`config.mk`:
```
export PLATFORM = ihp-sg13g2
export DESIGN_NAME = pipeline_hazard_ctrl
export DESIGN_NICKNAME = d
export VERILOG_FILES = /design/src/rtl/pipe_ctrl_pkg.sv /design/src/rtl/load_use_detect.sv /design/src/rtl/pipeline_hazard_ctrl.sv
export SDC_FILE = /design/constraint.sdc
export NUM_CORES = 1
export LEC_CHECK = 0
export ABC_AREA = 1
export ABC_CLOCK_PERIOD_IN_PS = 1500
export BUFFER_PORTS_ARGS = -buffer_cell sg13g2_buf_2
export CAP_MARGIN = 20
export CELL_PAD_IN_SITES_DETAIL_PLACEMENT = 1
export CELL_PAD_IN_SITES_GLOBAL_PLACEMENT = 2
export CORE_MARGIN = 24
export CORE_UTILIZATION = 29
export CTS_CLUSTER_SIZE = 4
export DETAILED_ROUTE_END_ITERATION = 10
export PLACE_DENSITY_LB_ADDON = 0.08
export SYNTH_ARGS = -nofsm -noshare
export SYNTH_HDL_FRONTEND = slang
export SYNTH_SLANG_ARGS = --single-unit
```
`constraint.sdc`:
```
create_clock -name clk -period 1.5 [get_ports clk]
set_input_delay 0.225 -clock clk [delete_from_list [all_inputs] [get_ports clk]]
set_output_delay 0.225 -clock clk [all_outputs]
set_load 0.05 [all_outputs]
```
`src/rtl/pipe_ctrl_pkg.sv`:
```
// Shared types for the pipeline hazard controller.
//   pipe_ctrl_state_e : sequencer state (RUN, DWAIT, FAULT)
//   stage_ctrl_t      : enable/flush pair for a flow register that can take a bubble
package pipe_ctrl_pkg;

  typedef enum logic [1:0] {
    RUN   = 2'b00,
    DWAIT = 2'b01,
    FAULT = 2'b10
  } pipe_ctrl_state_e;

  typedef struct packed {
    logic en;
    logic flush;
  } stage_ctrl_t;

  localparam stage_ctrl_t StageRun    = '{en: 1'b1, flush: 1'b0};
  localparam stage_ctrl_t StageHold   = '{en: 1'b0, flush: 1'b0};
  localparam stage_ctrl_t StageBubble = '{en: 1'b1, flush: 1'b1};

endpackage

```
`src/rtl/load_use_detect.sv`:
```
// Load-use hazard comparator (purely combinational).
// Ports:
//   id_rs1, id_rs2           ID source register indices
//   id_uses_rs1, id_uses_rs2 ID instruction actually reads the source
//   ex_rd                    EX destination register
//   ex_mem_read              EX instruction is a load
//   lu                       ID must wait one cycle for the load result
module load_use_detect #(
  parameter int unsigned REG_ADDR_W = 5
) (
  input  logic [REG_ADDR_W-1:0] id_rs1,
  input  logic [REG_ADDR_W-1:0] id_rs2,
  input  logic                  id_uses_rs1,
  input  logic                  id_uses_rs2,
  input  logic [REG_ADDR_W-1:0] ex_rd,
  input  logic                  ex_mem_read,
  output logic                  lu
);

  // x0 is hardwired zero, so a load to it never creates a dependency.
  assign lu = ex_mem_read && (ex_rd != '0) &&
              ((id_uses_rs1 && (id_rs1 == ex_rd)) || (id_uses_rs2 && (id_rs2 == ex_rd)));

endmodule

```
`src/rtl/pipeline_hazard_ctrl.sv`:
```
// Central stall/flush sequencer for the 5-stage pipeline.
// Ports:
//   clk, rst_n                 clock (rising edge), async active-low reset
//   id_*, ex_rd, ex_mem_read   operands for load-use detection
//   ex_redirect                EX resolved a taken branch/jump
//   imem_ready                 fetch data valid this cycle
//   dmem_req, dmem_ready       MEM-stage access and its completion
//   pc_en, *_en, *_flush       stage controls, combinational from state + inputs
//   fault                      sticky data-memory timeout
//   state_o                    current sequencer state
// Optional: define PIPE_PERF_CNT_EN to add saturating perf counters
//   perf_stall_cyc, perf_flush_cnt, perf_dwait_cyc (CNT_W bits each).
module pipeline_hazard_ctrl
  import pipe_ctrl_pkg::*;
#(
  parameter int unsigned REG_ADDR_W  = 5,
  parameter int unsigned MEM_TIMEOUT = 255,
  parameter int unsigned CNT_W       = 32
) (
  input  logic                  clk,
  input  logic                  rst_n,
  input  logic [REG_ADDR_W-1:0] id_rs1,
  input  logic [REG_ADDR_W-1:0] id_rs2,
  input  logic                  id_uses_rs1,
  input  logic                  id_uses_rs2,
  input  logic [REG_ADDR_W-1:0] ex_rd,
  input  logic                  ex_mem_read,
  input  logic                  ex_redirect,
  input  logic                  imem_ready,
  input  logic                  dmem_req,
  input  logic                  dmem_ready,
  output logic                  pc_en,
  output logic                  if_id_en,
  output logic                  if_id_flush,
  output logic                  id_ex_en,
  output logic                  id_ex_flush,
  output logic                  ex_mem_en,
  output logic                  mem_wb_en,
  output logic                  fault,
  output logic [1:0]            state_o
`ifdef PIPE_PERF_CNT_EN
  ,
  output logic [CNT_W-1:0]      perf_stall_cyc,
  output logic [CNT_W-1:0]      perf_flush_cnt,
  output logic [CNT_W-1:0]      perf_dwait_cyc
`endif
);

  localparam int unsigned WaitW = (MEM_TIMEOUT == 0) ? 1 : $clog2(MEM_TIMEOUT + 1);
  localparam bit TimeoutEn = (MEM_TIMEOUT != 0);
  localparam logic [WaitW-1:0] WaitLimit = WaitW'(MEM_TIMEOUT);
  localparam logic [WaitW-1:0] WaitMax   = {WaitW{1'b1}};

  pipe_ctrl_state_e state_q, state_d;
  logic [WaitW-1:0] wait_cnt_q, wait_cnt_d;

  logic lu;
  logic active;
  logic freeze;
  logic run_eval;

  logic        pc_en_c;
  stage_ctrl_t if_id_c;
  stage_ctrl_t id_ex_c;
  logic        ex_mem_en_c;
  logic        mem_wb_en_c;

  load_use_detect #(
    .REG_ADDR_W(REG_ADDR_W)
  ) u_load_use_detect (
    .id_rs1      (id_rs1),
    .id_rs2      (id_rs2),
    .id_uses_rs1 (id_uses_rs1),
    .id_uses_rs2 (id_uses_rs2),
    .ex_rd       (ex_rd),
    .ex_mem_read (ex_mem_read),
    .lu          (lu)
  );

  assign active   = (state_q == RUN) || (state_q == DWAIT);
  // Once in DWAIT the access is already outstanding, so dmem_req no longer matters.
  assign freeze   = active && !dmem_ready && (dmem_req || (state_q == DWAIT));
  // On the DWAIT release cycle the normal RUN priorities apply, which lets a
  // redirect held in the frozen EX stage take effect immediately.
  assign run_eval = active && !freeze;

  always_comb begin
    pc_en_c     = 1'b0;
    if_id_c     = StageHold;
    id_ex_c     = StageHold;
    ex_mem_en_c = 1'b0;
    mem_wb_en_c = 1'b0;

    if (run_eval) begin
      pc_en_c     = 1'b1;
      if_id_c     = StageRun;
      id_ex_c     = StageRun;
      ex_mem_en_c = 1'b1;
      mem_wb_en_c = 1'b1;
      if (ex_redirect) begin
        if_id_c = StageBubble;
        id_ex_c = StageBubble;
      end else if (lu) begin
        pc_en_c = 1'b0;
        if_id_c = StageHold;
        id_ex_c = StageBubble;
      end else if (!imem_ready) begin
        pc_en_c = 1'b0;
        if_id_c = StageBubble;
      end
    end
  end

  always_comb begin
    state_d    = state_q;
    wait_cnt_d = wait_cnt_q;
    case (state_q)
      RUN, DWAIT: begin
        if (freeze) begin
          if (state_q == RUN) begin
            state_d    = DWAIT;
            wait_cnt_d = WaitW'(1);
          end else if (TimeoutEn && (wait_cnt_q == WaitLimit)) begin
            state_d = FAULT;
          end else if (wait_cnt_q != WaitMax) begin
            wait_cnt_d = wait_cnt_q + 1'b1;
          end
        end else begin
          state_d    = RUN;
          wait_cnt_d = '0;
        end
      end
      FAULT:   state_d = FAULT;
      default: state_d = FAULT;
    endcase
  end

  always_ff @(posedge clk or negedge rst_n) begin
    if (!rst_n) begin
      state_q    <= RUN;
      wait_cnt_q <= '0;
    end else begin
      state_q    <= state_d;
      wait_cnt_q <= wait_cnt_d;
    end
  end

  // Gate with rst_n so controls drop immediately on reset, without a clock edge.
  assign pc_en       = rst_n & pc_en_c;
  assign if_id_en    = rst_n & if_id_c.en;
  assign if_id_flush = rst_n & if_id_c.flush;
  assign id_ex_en    = rst_n & id_ex_c.en;
  assign id_ex_flush = rst_n & id_ex_c.flush;
  assign ex_mem_en   = rst_n & ex_mem_en_c;
  assign mem_wb_en   = rst_n & mem_wb_en_c;
  assign fault       = (state_q == FAULT);
  assign state_o     = state_q;

`ifdef PIPE_PERF_CNT_EN
  logic stall_act;
  logic redirect_act;

  assign redirect_act = run_eval && ex_redirect;
  assign stall_act    = run_eval && !ex_redirect && (lu || !imem_ready);

  always_ff @(posedge clk or negedge rst_n) begin
    if (!rst_n) begin
      perf_stall_cyc <= '0;
      perf_flush_cnt <= '0;
      perf_dwait_cyc <= '0;
    end else begin
      if (stall_act && (perf_stall_cyc != {CNT_W{1'b1}})) begin
        perf_stall_cyc <= perf_stall_cyc + 1'b1;
      end
      if (redirect_act && (perf_flush_cnt != {CNT_W{1'b1}})) begin
        perf_flush_cnt <= perf_flush_cnt + 1'b1;
      end
      if (freeze && (perf_dwait_cyc != {CNT_W{1'b1}})) begin
        perf_dwait_cyc <= perf_dwait_cyc + 1'b1;
      end
    end
  end
`endif

endmodule

```
`ihp-sg13g2_excerpts/config.mk`:
```
# Excerpt of ihp-sg13g2/config.mk
# The design's config.mk overrides what is set with ?=.
export DONT_USE_CELLS += \
sg13g2_lgcp_1 \
sg13g2_sighold \
sg13g2_slgcp_1 \
sg13g2_dfrbp_2
export MIN_ROUTING_LAYER    ?= Metal2
export MAX_ROUTING_LAYER    ?= Metal5
```
`ihp-sg13g2_excerpts/tech.lef`:
```
# Excerpt of ihp-sg13g2/lef/sg13g2_tech.lef
LAYER Metal1
  TYPE ROUTING ;
  DIRECTION HORIZONTAL ;
  PITCH 0.42 ;
  WIDTH 0.16 ;
END Metal1
LAYER Metal2
  TYPE ROUTING ;
  DIRECTION VERTICAL ;
  PITCH 0.48 ;
  WIDTH 0.20 ;
END Metal2
LAYER Metal3
  TYPE ROUTING ;
  DIRECTION HORIZONTAL ;
  PITCH 0.42 ;
  WIDTH 0.20 ;
END Metal3
LAYER Metal4
  TYPE ROUTING ;
  DIRECTION VERTICAL ;
  PITCH 0.48 ;
  WIDTH 0.20 ;
END Metal4
LAYER Metal5
  TYPE ROUTING ;
  DIRECTION HORIZONTAL ;
  PITCH 0.42 ;
  WIDTH 0.20 ;
END Metal5
# Excerpt of ihp-sg13g2/lef/sg13g2_stdcell.lef
SITE CoreSite
  CLASS CORE ;
  SIZE 0.48 BY 3.78 ;
END CoreSite
```
`ihp-sg13g2_excerpts/setRC.tcl`:
```
# Excerpt of ihp-sg13g2/setRC.tcl
# Resistance in kohm and capacitance in pF, per um of wire. Final timing uses extracted values instead.
set_layer_rc -layer Metal2 -resistance 2.53519E-03 -capacitance 1.69121E-04
set_layer_rc -layer Metal3 -resistance 1.54329E-03 -capacitance 1.82832E-04
set_layer_rc -layer Metal4 -resistance 6.31424E-04 -capacitance 1.66454E-04
set_layer_rc -layer Metal5 -resistance 6.84051E-04 -capacitance 8.57431E-05
set_wire_rc -signal -resistance 2.07259E-03 -capacitance 1.73072E-04
set_wire_rc -clock -resistance 2.48603E-03 -capacitance 1.44812E-04
```
`ihp-sg13g2_excerpts/cells.lib`:
```
/* An excerpt, not the whole library; the values are those that the flow read. It holds, for a
   selection of cell families, the type with the most instances after synthesis of the first run. It
   also covers part of the worst setup path after layout of the first run. Delay tables are given
   for some arcs of that path, cut to the rows and columns near its slews and loads. Other cells,
   attributes and tables are omitted. */
/* ihp-sg13g2/lib/sg13g2_stdcell_typ_1p20V_25C.lib */
library (sg13g2_stdcell_typ_1p20V_25C) {
  delay_model : table_lookup;
  capacitive_load_unit (1,pf);
  leakage_power_unit : "1pW";
  time_unit : "1ns";
  voltage_unit : "1V";
  input_threshold_pct_fall : 50;
  input_threshold_pct_rise : 50;
  nom_temperature : 25;
  nom_voltage : 1.2;
  output_threshold_pct_fall : 50;
  output_threshold_pct_rise : 50;
  slew_lower_threshold_pct_fall : 20;
  slew_lower_threshold_pct_rise : 20;
  slew_upper_threshold_pct_fall : 80;
  slew_upper_threshold_pct_rise : 80;
  operating_conditions (sg13g2_stdcell_typ_1p20V_25C) {
    process : 1;
    temperature : 25;
    voltage : 1.2;
  }
  lu_table_template (TIMING_DELAY_7x7ds1) {
    variable_1 : input_net_transition;
    variable_2 : total_output_net_capacitance;
  }
  cell (sg13g2_buf_2) {
    area : 9.072;
    pin (X) {
      direction : "output";
      function : "A";
      timing () {
        related_pin : "A";
        timing_sense : positive_unate;
        timing_type : combinational;
        cell_rise (TIMING_DELAY_7x7ds1) {
          index_1 ("0.0186, 0.0966, 0.174");
          index_2 ("0.0468, 0.078");
          values ( \
            "0.126202, 0.169967", \
            "0.164723, 0.20844", \
            "0.190429, 0.234213" \
          );
        }
      }
    }
    pin (A) {
      direction : "input";
      capacitance : 0.00261926;
    }
  }
  cell (sg13g2_dfrbpq_1) {
    area : 48.9888;
    cell_leakage_power : 510.516;
    pin (Q) {
      direction : "output";
      function : "IQ";
      timing () {
        related_pin : "CLK";
        timing_sense : non_unate;
        timing_type : rising_edge;
        cell_rise (TIMING_DELAY_7x7ds1) {
          index_1 ("0.0186, 0.0966, 0.174");
          index_2 ("0.001, 0.0234");
          values ( \
            "0.156312, 0.221556", \
            "0.193883, 0.259702", \
            "0.219552, 0.28525" \
          );
        }
      }
    }
    pin (CLK) {
      direction : "input";
      capacitance : 0.00276968;
    }
    pin (D) {
      direction : "input";
      capacitance : 0.00141962;
    }
    pin (RESET_B) {
      direction : "input";
      capacitance : 0.00508666;
    }
    ff (IQ,IQN) {
      clear : "RESET_B'";
      clocked_on : "CLK";
      next_state : "D";
    }
  }
  cell (sg13g2_inv_1) {
    area : 5.4432;
    cell_leakage_power : 63.0032;
    pin (Y) {
      direction : "output";
      function : "!(A)";
      timing () {
        related_pin : "A";
        timing_sense : negative_unate;
        timing_type : combinational;
        cell_fall (TIMING_DELAY_7x7ds1) {
          index_1 ("0.0186, 0.0966");
          index_2 ("0.001, 0.0234");
          values ( \
            "0.0198838, 0.0721482", \
            "0.0396842, 0.11785" \
          );
        }
      }
    }
    pin (A) {
      direction : "input";
      capacitance : 0.00286745;
    }
  }
  cell (sg13g2_nand2_1) {
    area : 7.2576;
    cell_leakage_power : 81.2456;
    pin (Y) {
      direction : "output";
      function : "!(A*B)";
    }
    pin (A) {
      direction : "input";
      capacitance : 0.00288593;
    }
    pin (B) {
      direction : "input";
      capacitance : 0.00297812;
    }
  }
  cell (sg13g2_nand3_1) {
    area : 9.072;
    pin (Y) {
      direction : "output";
      function : "!(A*B*C)";
      timing () {
        related_pin : "B";
        timing_sense : negative_unate;
        timing_type : combinational;
        cell_fall (TIMING_DELAY_7x7ds1) {
          index_1 ("0.0186, 0.0966");
          index_2 ("0.001, 0.0234, 0.039");
          values ( \
            "0.0533148, 0.188643, 0.281644", \
            "0.0793009, 0.223065, 0.316535" \
          );
        }
      }
    }
    pin (A) {
      direction : "input";
      capacitance : 0.00287977;
    }
    pin (B) {
      direction : "input";
      capacitance : 0.00300949;
    }
    pin (C) {
      direction : "input";
      capacitance : 0.00297917;
    }
  }
  cell (sg13g2_nor2b_1) {
    area : 9.072;
    pin (Y) {
      direction : "output";
      function : "!(A+!B_N)";
      timing () {
        related_pin : "A";
        timing_sense : negative_unate;
        timing_type : combinational;
        cell_rise (TIMING_DELAY_7x7ds1) {
          index_1 ("0.0186, 0.0966, 0.174");
          index_2 ("0.001, 0.0234");
          values ( \
            "0.035322, 0.168088", \
            "0.0582541, 0.20336", \
            "0.0706163, 0.236802" \
          );
        }
      }
    }
    pin (A) {
      direction : "input";
      capacitance : 0.00292348;
    }
    pin (B_N) {
      direction : "input";
      capacitance : 0.00226593;
    }
  }
}
```
# Word level (Yosys, flattened, before mapping)
# Index checks and enable logic that the tools add are counted.
[classes]
n_addsub = 1
eq_ne = 9
mux = 20
bitwise_logic = 6
reduce_logical = 16
[op_table]
columns = ["operator", "n"]
rows = [
  ["two-way mux 8 bit", 4],
  ["two-way mux 2 bit", 8],
  ["== test 5 bit", 2],
  ["adder 8 x 1 -> 8 bit (second input constant)", 1],
  ["== test 8 bit (second input constant)", 1],
  ["two-way mux 1 bit", 8],
  ["!= test 8 bit (second input constant)", 1],
  ["logical AND 1 bit", 7],
  ["bitwise AND 1 bit", 6],
  ["nonzero test 5 bit", 1],
  ["!= test 4 bit (second input constant)", 1],
  ["logical OR 1 bit", 3],
  ["!= test 3 x 1 -> 1 bit (second input constant)", 1],
  ["!= test 3 bit (second input constant)", 1],
  ["AND reduction 3 bit", 1],
  ["== test 2 x 1 -> 1 bit (second input constant)", 1],
  ["== test 2 bit (second input constant)", 1],
  ["zero test 1 bit", 2],
  ["zero test 2 bit", 1],
  ["OR reduction 2 bit", 1],
]
[totals]
ff_bits = 10
input_bits = 24
output_inout_bits = 10
word_cells = 54

# Logic depth before layout (Yosys ltp)
# Gate-level depths: netlist of the first run.
[logic_depth]
word_depth = 8
ltp_mapped = 9
depth_no_buf = 9

# Hierarchy
# Synthesis of the first run repeated with hierarchy kept, for this count alone.
[hier_totals]
cells_unflattened = 107
hier_area_um2 = 1326.3
[modules_own_cells]
columns = ["mod", "instances", "cells_per_inst", "area_each_um2", "seq_area_each_um2"]
rows = [
  ["pipeline_hazard_ctrl", 1, 75, 1025.1, 489.9],
  ["load_use_detect", 1, 32, 301.2, 0.0],
]

# Worst setup path after synthesis of the first run
# OpenSTA, ideal clock, no wires.
[synth_path]
kind = "reg2out"
startpoint = "register state_q[1], in the netlist state_o[1]"
endpoint = "output port if_id_flush"
arrival_time_ns = 1.310
required_time_ns = 1.275
setup_slack_ns = -0.035
path_stages_with_launch = 7
path_buffers = 0
path_cell_list = "dfrbpq_1 -> inv_1 -> nand3_1 -> nand3_1 -> inv_1 -> nand2_1 -> nor2b_1"
[synth_via]
elab_chain_cells = 8
word_cells_on_any_way = 10
classes_between = "eq/ne (1); mux (1); bitwise (1); reduce/logical (7)"
[synth_rtl]
columns = ["item", "line", "text"]
rows = [
  ["start, declared", "pipeline_hazard_ctrl.sv:54", "pipe_ctrl_state_e state_q, state_d;"],
  ["start signal, assigned", "pipeline_hazard_ctrl.sv:143", "state_q <= state_d;"],
  ["== test 2 x 1 -> 1 bit / zero test 2 bit (equally long branches)", "pipeline_hazard_ctrl.sv:80, pipeline_hazard_ctrl.sv:82", ""],
  ["logical OR 1 bit", "pipeline_hazard_ctrl.sv:80", "assign active = (state_q == RUN) || (state_q == DWAIT);"],
  ["logical AND 1 bit (2 in series)", "pipeline_hazard_ctrl.sv:82", "assign freeze = active && !dmem_ready && (dmem_req || (state_q == DWAIT));"],
  ["zero test 1 bit", "pipeline_hazard_ctrl.sv:85", "assign run_eval = active && !freeze;"],
  ["logical AND 1 bit (*)", "pipeline_hazard_ctrl.sv:85", ""],
  ["two-way mux 2 bit (*)", "pipeline_hazard_ctrl.sv:94", "if (run_eval) begin"],
  ["bitwise AND 1 bit (*)", "pipeline_hazard_ctrl.sv:151", "assign if_id_flush = rst_n & if_id_c.flush;"],
  ["end, declared", "pipeline_hazard_ctrl.sv:34", "output logic if_id_flush,"],
]
# Every way passes the cells marked *; elsewhere a longest branch is shown, timed or not.

# Final worst setup path of the first run
[layout_path]
startpoint = "register state_q[1], in the netlist state_o[1]"
endpoint = "output port pc_en"
[layout_via]
elab_chain_cells = 8
word_cells_on_any_way = 10
classes_between = "eq/ne (1); mux (1); bitwise (1); reduce/logical (7)"
[layout_rtl]
columns = ["item", "line", "text"]
rows = [
  ["== test 2 x 1 -> 1 bit / zero test 2 bit (equally long branches)", "pipeline_hazard_ctrl.sv:80, pipeline_hazard_ctrl.sv:82", ""],
  ["logical OR 1 bit", "pipeline_hazard_ctrl.sv:80", ""],
  ["logical AND 1 bit (2 in series)", "pipeline_hazard_ctrl.sv:82", ""],
  ["zero test 1 bit", "pipeline_hazard_ctrl.sv:85", ""],
  ["logical AND 1 bit (*)", "pipeline_hazard_ctrl.sv:85", ""],
  ["two-way mux 1 bit (*)", "pipeline_hazard_ctrl.sv:94", ""],
  ["bitwise AND 1 bit (*)", "pipeline_hazard_ctrl.sv:149", "assign pc_en = rst_n & pc_en_c;"],
  ["end, declared", "pipeline_hazard_ctrl.sv:32", "output logic pc_en,"],
]
# Marks and branches as above.

# Use of the excerpt's cells after synthesis of the first run
[synth_cell_usage]
columns = ["cell_type", "n", "total_area_um2"]
rows = [
  ["nand2_1", 26, 188.7],
  ["nand3_1", 19, 172.4],
  ["inv_1", 18, 98.0],
  ["dfrbpq_1", 10, 489.9],
  ["nor2b_1", 4, 36.3],
  ["types not in the excerpt (13)", 36, 361.1],
  ["total", 113, 1346.3],
]

# Cell delays on the worst setup path of the routed design of the first run
# Loads are pin plus wire capacitance. Wire resistance can move a delay away from a plain table lookup.
[layout_path_start]
kind = "reg2out"
launch_clock_arrival_ns = 0.1541
[layout_path_arcs]
columns = ["cell_type", "arc", "edges", "wire_delay_in_ns", "input_transition_ns", "output_load_pF", "arc_delay_ns", "t_out_ns"]
rows = [
  ["dfrbpq_1", "CLK -> Q", "rise -> rise", 0.0000, 0.0578, 0.0145, 0.2146, 0.3687],
  ["inv_1", "A -> Y", "rise -> fall", 0.0002, 0.0674, 0.0189, 0.0869, 0.4558],
  ["nand3_1", "B -> Y", "fall -> rise", 0.0001, 0.0737, 0.0139, 0.0921, 0.5479],
  ["nand3_1", "B -> Y", "rise -> fall", 0.0002, 0.0785, 0.0080, 0.1173, 0.6654],
  ["inv_1", "A -> Y", "fall -> rise", 0.0001, 0.0975, 0.0139, 0.0906, 0.7560],
  ["nand2_1", "B -> Y", "rise -> fall", 0.0000, 0.0764, 0.0123, 0.1049, 0.8610],
  ["nor2b_1", "A -> Y", "fall -> rise", 0.0001, 0.0837, 0.0035, 0.0703, 0.9314],
  ["buf_2", "A -> X", "rise -> rise", 0.0000, 0.0587, 0.0527, 0.1538, 1.0852],
]
[layout_capture]
arrival_time_ns = 1.0860
required_time_ns = 1.2750
setup_slack_ns = 0.1890

==> results.md, run 1 <==
* Status: complete, no violations
* Sw power at 0.1346 mW
* Most numerous cell in the Yosys netlist: nand2_1
* Antenna Nets Post-Route at 0
* Combinational power share at 20.7%
* Final core occ at roughly two fifths
* Drt drc at 0
* CTS Sinks at 10
* CP endpoint: pc_en
* CP required at between 1 and 1.5 ns
* Synth Register Bits at 10
* Num rows at 17
* Drt first pass iters at 4
* CTS tree: done
* Switch share at approximately 23%
* Minimum clock period at 1.311 ns
* Worst Setup SP: state_o[1]$_DFFE_PN0P_
* Area fraction in compound gates after synthesis at between 5 and 6%
* Clock Tree Root: buf_2
* Commonest cells post-synth: 26 x nand2_1, 19 x nand3_1, 18 x inv_1
* RSZ-0062 raised after global routing: no
* Crit-path max cell delay at between 0.2 and 0.25 ns
* Xor and xnor area share after synthesis at 6.469%
* CP endpoint kind: output port
* Input/output buffers at 33
* RR Endpoint: wait_cnt_q[0]$_DFFE_PN0P_
* WL final at around 3400 um
* First-pass GRT wire length at approximately 5300 um
* Power, Total at roughly 0.6 mW
* FF-to-FF setup slack at roughly 0.32 ns
* P&R area growth vs syn at 23.58%
* Antenna Cells at 0
* Max-fanout violation count at 0
* Total track usage at 3.493%
* Routability cong. at 0.4931
* Vias in the first global route at around 890
* Mapped cell area at roughly 1300 sq um
* WL/cell at ~23 um
* Ranking of synthesized cells by area: dfrbpq_1 36%, nand2_1 14%, nand3_1 13%
* CP Max Fanout at 5
* Slew Limit Fails at 0
* Netlist cell types at 18
* Sequential power share at a little under two thirds
* Startpoint types: register
* # hold bufs at CTS at 0
* Max Clk Rate at about 760 MHz
* Final hold violations at 0
* Worst Reg-to-Reg Cells at 6
* Most used DFF post-synth: dfrbpq_1
* Clock Path Buffers at 2
* Mapped Avg Cell Area at roughly 12 sq um
* Worst slew pin tran at around 0.19 ns
* IO Count at 34
* Htree depth at 1
* Crit-path cells: inv_1, nand3_1, nand3_1, inv_1, nand2_1, nor2b_1, buf_2
* Clk_skew at between 0.0001 and 0.00015 ns
* Post-Layout Cell Count at between 100 and 150
* Static Leakage at 156.7 nW
* Worst EP arrival at roughly 1.1 ns
* Hold WC Path Type: in2async
* Main combinational cell family by area after synthesis: simple AND/OR/NAND/NOR gates
* Inst Count DP at approximately 140
* Initial antenna violation count at 0
* Power per cell area at about 360 nW/um^2
* Worst-Skew Late Latency at ~0.15 ns
* Die Y at around 120 um
* Simple-Gate Fraction of Synth Area at between 40% and 50%
* # setup viols final at 0
* Leading area contributor after synthesis: dfrbpq_1
* Vias per cell at ~5.1
* Clock-pin slew on the worst setup and hold paths at about 0.060 ns
* # nets final at 173
* Count of yosys warnings during synthesis at 1
* Gate Count Post-Synth at roughly 110
* VDD IR max at approximately 4800 uV
* Initial core utilization at roughly 31%
* Num tapcells at 0
* Cell internal pwr at between 0.4 and 0.5 mW
* Final cycle utilization of the critical path at between 80% and 90%
* Max-cap violations at 0
* Core area at 4349 sq um
* Largest net degree at the start of global routing at 9
* Origin of the critical flop-to-flop path: wait_cnt_q[0]$_DFFE_PN0P_
* Gr ovfl total at 0
* Slowest-stage cell, CP: dfrbpq_1
* Relative slew slack at just over 90%
* Syn nets at 137
* CP Class: reg2out
* Area fraction of the dominant cell type after synthesis at a little over a third
* Routed vias at about 760
* Share of post-route cells with drive strength above 1 at a little over a quarter
* Mux cell area share after synthesis at 0%
* Die area at approximately 13000 sq um
* Hpwl dp at around 3000 um
* # fillers at roughly 350
* Clock power frac at roughly 16%
* Starting DRC count in detailed routing at 26
* Sequential area share after synthesis at approximately 36%
* Chip width at 116.1 um
* Clock buffer count from CTS at 3
## worst min-delay path by stage
stage                                    from                        end  slack (ns)  cells past startpoint
finish                                  rst_n  wait_cnt_q[7]$_DFFE_PN0P_        0.28                      1
global route                            rst_n  wait_cnt_q[7]$_DFFE_PN0P_        0.27                      1
CTS                                  dmem_req     state_o[0]$_DFFE_PN0P_        0.27                      3
floorplan           wait_cnt_q[3]$_DFFE_PN0P_  wait_cnt_q[3]$_DFFE_PN0P_        0.27                      2
detailed placement  wait_cnt_q[3]$_DFFE_PN0P_  wait_cnt_q[3]$_DFFE_PN0P_        0.29                      2
global placement    wait_cnt_q[3]$_DFFE_PN0P_  wait_cnt_q[3]$_DFFE_PN0P_        0.28                      2
## through the flow
step | TNS (ns) | hold WS, ns | cell area, sq um | worst slack [ns]
2_1_floorplan | -0.06923 | 0.2700 | 1346 | -0.03461
3_3_place_gp | 0 | 0.2819 | 1631 | 0.2470
3_5_place_dp | 0 | 0.2882 | 1631 | 0.2120
4_1_cts | 0 | 0.2704 | 1658 | 0.1016
5_1_grt | 0 | 0.2703 | 1664 | 0.02437
6_report | 0 | 0.2828 | 1664 | 0.1890
## sequential cells by signal (all words and copies together) (netlist names)
signal / count
wait_cnt_q: 8
state_o: 2
## critical path, delay by kind of cell, from the launching register on
kind,cells,cell delay (ns)
buffers and inverters,3,0.33
flip-flops,1,0.21
AND/OR/NAND/NOR,4,0.38
## layer usage
| metal | wire length (um) | vias up | track usage [%] |
|---|---|---|---|
| Metal5 | 0 | - | 0 |
| Metal4 | 4 | 0 | 0 |
| Metal3 | 1418 | 2 | 5.772 |
| Metal2 | 1945 | 324 | 8.513 |
| Metal1 | - | 431 | - |
## logic make-up (layout without fill, tap and decap cells)
group	Yosys count	count (layout)
flops	10	10
simple gates	68	68
compound gates	8	8
buf+inv	21	55
xor+xnor	6	6
## layout by cell type (no fill, tap or decap), drive strengths merged, types with 2 or more instances in the layout
cell	netlist	routed
buf	3	37
nand2	27	27
nand3	19	19
inv	18	18
dfrbpq	10	10
nand2b	7	7
nor2	6	6
a21oi	6	6
xnor2	4	4
nor2b	4	4
xor2	2	2
o21ai	2	2
## area by class of cell
| class | instances | area [sq um] | share of cell area, % |
|---|---|---|---|
| Clock buffer | 3 | 27.22 | 1.636 |
| Timing Repair Buffer | 34 | 306.6 | 18.43 |
| Multi-Input combinational cell | 82 | 742.1 | 44.60 |
| Sequential cell | 10 | 489.9 | 29.44 |
| Inverter | 18 | 97.98 | 5.889 |
## what timing repair did
| item | 4_1_cts | 5_1_grt |
|---|---|---|
| setup endpoints to repair | 0 | 2 |
| resized for setup | 0 | 1 |
| endpoints found under the hold margin | 0 | 0 |
| setup buffers | 0 | 0 |
## power by group through the flow
stage / Clock (mW) / Combinational [mW] / Sequential, mW
2_1_floorplan: 0 / 0.0697 / 0.384
3_3_place_gp: 0 / 0.122 / 0.380
3_5_place_dp: 0 / 0.124 / 0.381
4_1_cts: 0.0971 / 0.124 / 0.375
5_1_grt: 0.108 / 0.135 / 0.376
6_report: 0.0934 / 0.123 / 0.375
(Power assumes the default switching activity.)
==> run 2: changes to the inputs <==
--- a/config.mk
+++ b/config.mk
@@ -10,11 +10,11 @@
 export BUFFER_PORTS_ARGS = -buffer_cell sg13g2_buf_2
 export CAP_MARGIN = 20
 export CELL_PAD_IN_SITES_DETAIL_PLACEMENT = 1
-export CELL_PAD_IN_SITES_GLOBAL_PLACEMENT = 2
-export CORE_MARGIN = 24
-export CORE_UTILIZATION = 29
+export CELL_PAD_IN_SITES_GLOBAL_PLACEMENT = 1
+export CORE_AREA = 24 24 87 90
 export CTS_CLUSTER_SIZE = 4
 export DETAILED_ROUTE_END_ITERATION = 10
+export DIE_AREA = 0 0 111 114
 export PLACE_DENSITY_LB_ADDON = 0.08
 export SYNTH_ARGS = -nofsm -noshare
 export SYNTH_HDL_FRONTEND = slang
==> run 2 against run 1 <==
Cell count unchanged; hold slack got worse by 0.0020 ns; critical endpoint is now if_id_flush; die area decreased by 6.2%; fmax decreased by 0.23%; clock power increased by 2%; largest power group unchanged; first-iteration DRC count increased by 77%; clock skew increased by 0.0040 ns; non-clock buffer count unchanged; critical path depth unchanged; routed wire length about the same; register-to-register slack about the same; sequential power about the same.
==> results.md, run 2 (synthesized netlist as in run 1, its figures left out) <==
* Max Clk Rate at around 760 MHz
* Final Cell Area at about 1700 sq um
* Power per cell area at roughly 360 nW/um^2
* VDD IR max at ~2000 uV
* Drt drc at 0
* CTS Sinks at 10
* Worst-Skew Late Latency at between 0.15 and 0.2 ns
* Clock buffer count from CTS at 3
* Worst Setup SP: state_o[1]$_DFFE_PN0P_
* CP Max Fanout at 5
* CP endpoint kind: output port
* Initial core utilization at between 30% and 40%
* # nets final at between 150 and 200
* Count of cells resized by post-cts repair at 0
* Static Leakage at approximately 120 nW
* Num rows at 16
* Origin of the critical flop-to-flop path: wait_cnt_q[0]$_DFFE_PN0P_
* Total track usage at 3.936%
* Clk_skew at slightly above 0.004 ns
* WL/cell at between 20 and 25 um
* Post-CTS Setup Bufs at 0
* Antenna Cells at 0
* Crit-path cells: inv_1, nand3_1, nand3_1, inv_2, nand2_1, nor2b_1, buf_4
* Slowest-stage cell, CP: dfrbpq_1
* Share of post-route cells with drive strength above 1 at 27.89%
* CP Class: reg2out
* Most flops, register: wait_cnt_q
* WL final at 3371 um
* Clock-pin slew on the worst setup and hold paths at roughly 0.06 ns
* Most used cell along the critical path: nand3_1
* CTS tree: done
* Routed length on Metal2 at approximately 1900 um
* Drt first pass iters at 3
* # fillers at between 300 and 400
* Initial antenna violation count at 0
* Multi-input logic area at about 740 sq um
* Starting DRC count in detailed routing at 46
* Startpoint types: register
* Routed vias at 774
* Largest net degree at the start of global routing at 9
* Relative slew slack at ~93%
* Worst slew pin tran at 0.1834 ns
* Core area at 3803 sq um
* Commonest non-fill, non-tap cell in the layout: buf_2
* Antenna Nets Post-Route at 0
* P&R area growth vs syn at 24.12%
* Max-fanout violation count at 0
* Htree depth at 1
* Largest register FFs at 8
* Vias per cell at about 5.3
* Die Y at 114 um
* Hold WS at ~0.28 ns
* IO Count at 34
* Worst Reg-to-Reg Cells at 6
* Final cycle utilization of the critical path at around 88%
* Routability cong. at around 0.51
* CP required at approximately 1.3 ns
* Hpwl dp at around 2800 um
* Chip width at around 110 um
* FF/Latch Area at between 400 and 500 sq um
* Worst EP arrival at around 1.1 ns
* Metal4 routed WL at 0 um
* Slew Limit Fails at 0
* Metal3 wire len at approximately 1500 um
* Post-placement cell area at between 1500 and 2000 sq um
* Hold WC Path Type: in2async
* Final hold violations at 0
* Clock Tree Root: buf_2
* Gr ovfl total at 0
* First-pass GRT wire length at 5428 um
* Max-cap violations at 0
* Num tapcells at 0
* RSZ-0062 raised after global routing: no
* Minimum clock period at approximately 1.3 ns
* Crit-path max cell delay at about 0.21 ns
* # setup viols final at 0
* # hold bufs at CTS at 0
* Commonest non-fill, non-tap cells in the layout: 35 x buf_2, 26 x nand2_1, 19 x nand3_1, 17 x inv_1, 10 x dfrbpq_1
* Clock Path Buffers at 2
* Status: complete, no violations
* Vias in the first global route at between 800 and 900
* Die area at roughly 13000 sq um
* Input/output buffers at 33
## run 2: cell count changes in the layout (fill, tap and decap cells not counted)
cell / change
buf_2: -1
inv_2: +1
buf_4: +1
inv_1: -1
## run 2: routing by layer
layer	track usage [%]	share of wire [%]
Metal2	10.14	55
Metal3	6.138	45
Metal4	0	0
Metal5	0	0
## run 2: power breakdown
| part | internal [mW] | switching (mW) |
|---|---|---|
| clock | 0.0398 | 0.0554 |
| combinational | 0.0493 | 0.0749 |
| sequential | 0.368 | 0.00687 |
| total | 0.457 | 0.137 |
## run 2: path summary, 6_finish.rpt
kind	end	slack [ns]
max in group asynchronous	wait_cnt_q[1]$_DFFE_PN0P_	0.97
hold / removal	wait_cnt_q[0]$_DFFE_PN0P_	0.28
setup reg to reg	wait_cnt_q[3]$_DFFE_PN0P_	0.31
hold reg to reg	wait_cnt_q[7]$_DFFE_PN0P_	0.30
setup / recovery	if_id_flush	0.19
min in group clk	state_o[0]$_DFFE_PN0P_	0.29
## run 2: critical path, delay by kind of cell, from the launching register on
family	cells	cell delay (ns)
simple gates	4	0.42
buf+inv	3	0.31
flops	1	0.21
## run 2: through the flow
| stage | setup WS [ns] | TNS (ns) | std cells | utilization, % | power (mW) |
|---|---|---|---|---|---|
| 6_report | 0.1860 | 0 | 147 | 43.94 | 0.5948 |
| 5_1_grt | 0.02216 | 0 | 147 | 43.94 | 0.6268 |
| 4_1_cts | 0.09667 | 0 | 147 | 43.61 | 0.5986 |
| 3_5_place_dp | 0.1865 | 0 | 144 | 42.89 | 0.5055 |
| 3_3_place_gp | 0.2457 | 0 | 144 | 42.89 | 0.5026 |
| 2_1_floorplan | -0.03461 | -0.06923 | 113 | - | 0.4540 |
## run 2: cell type report
class,instances,area share [%]
multi-input cells,82,44.41
flip-flops and latches,10,29.32
repair buffers,34,18.68
inverters,18,5.972
clock buffers,3,1.629
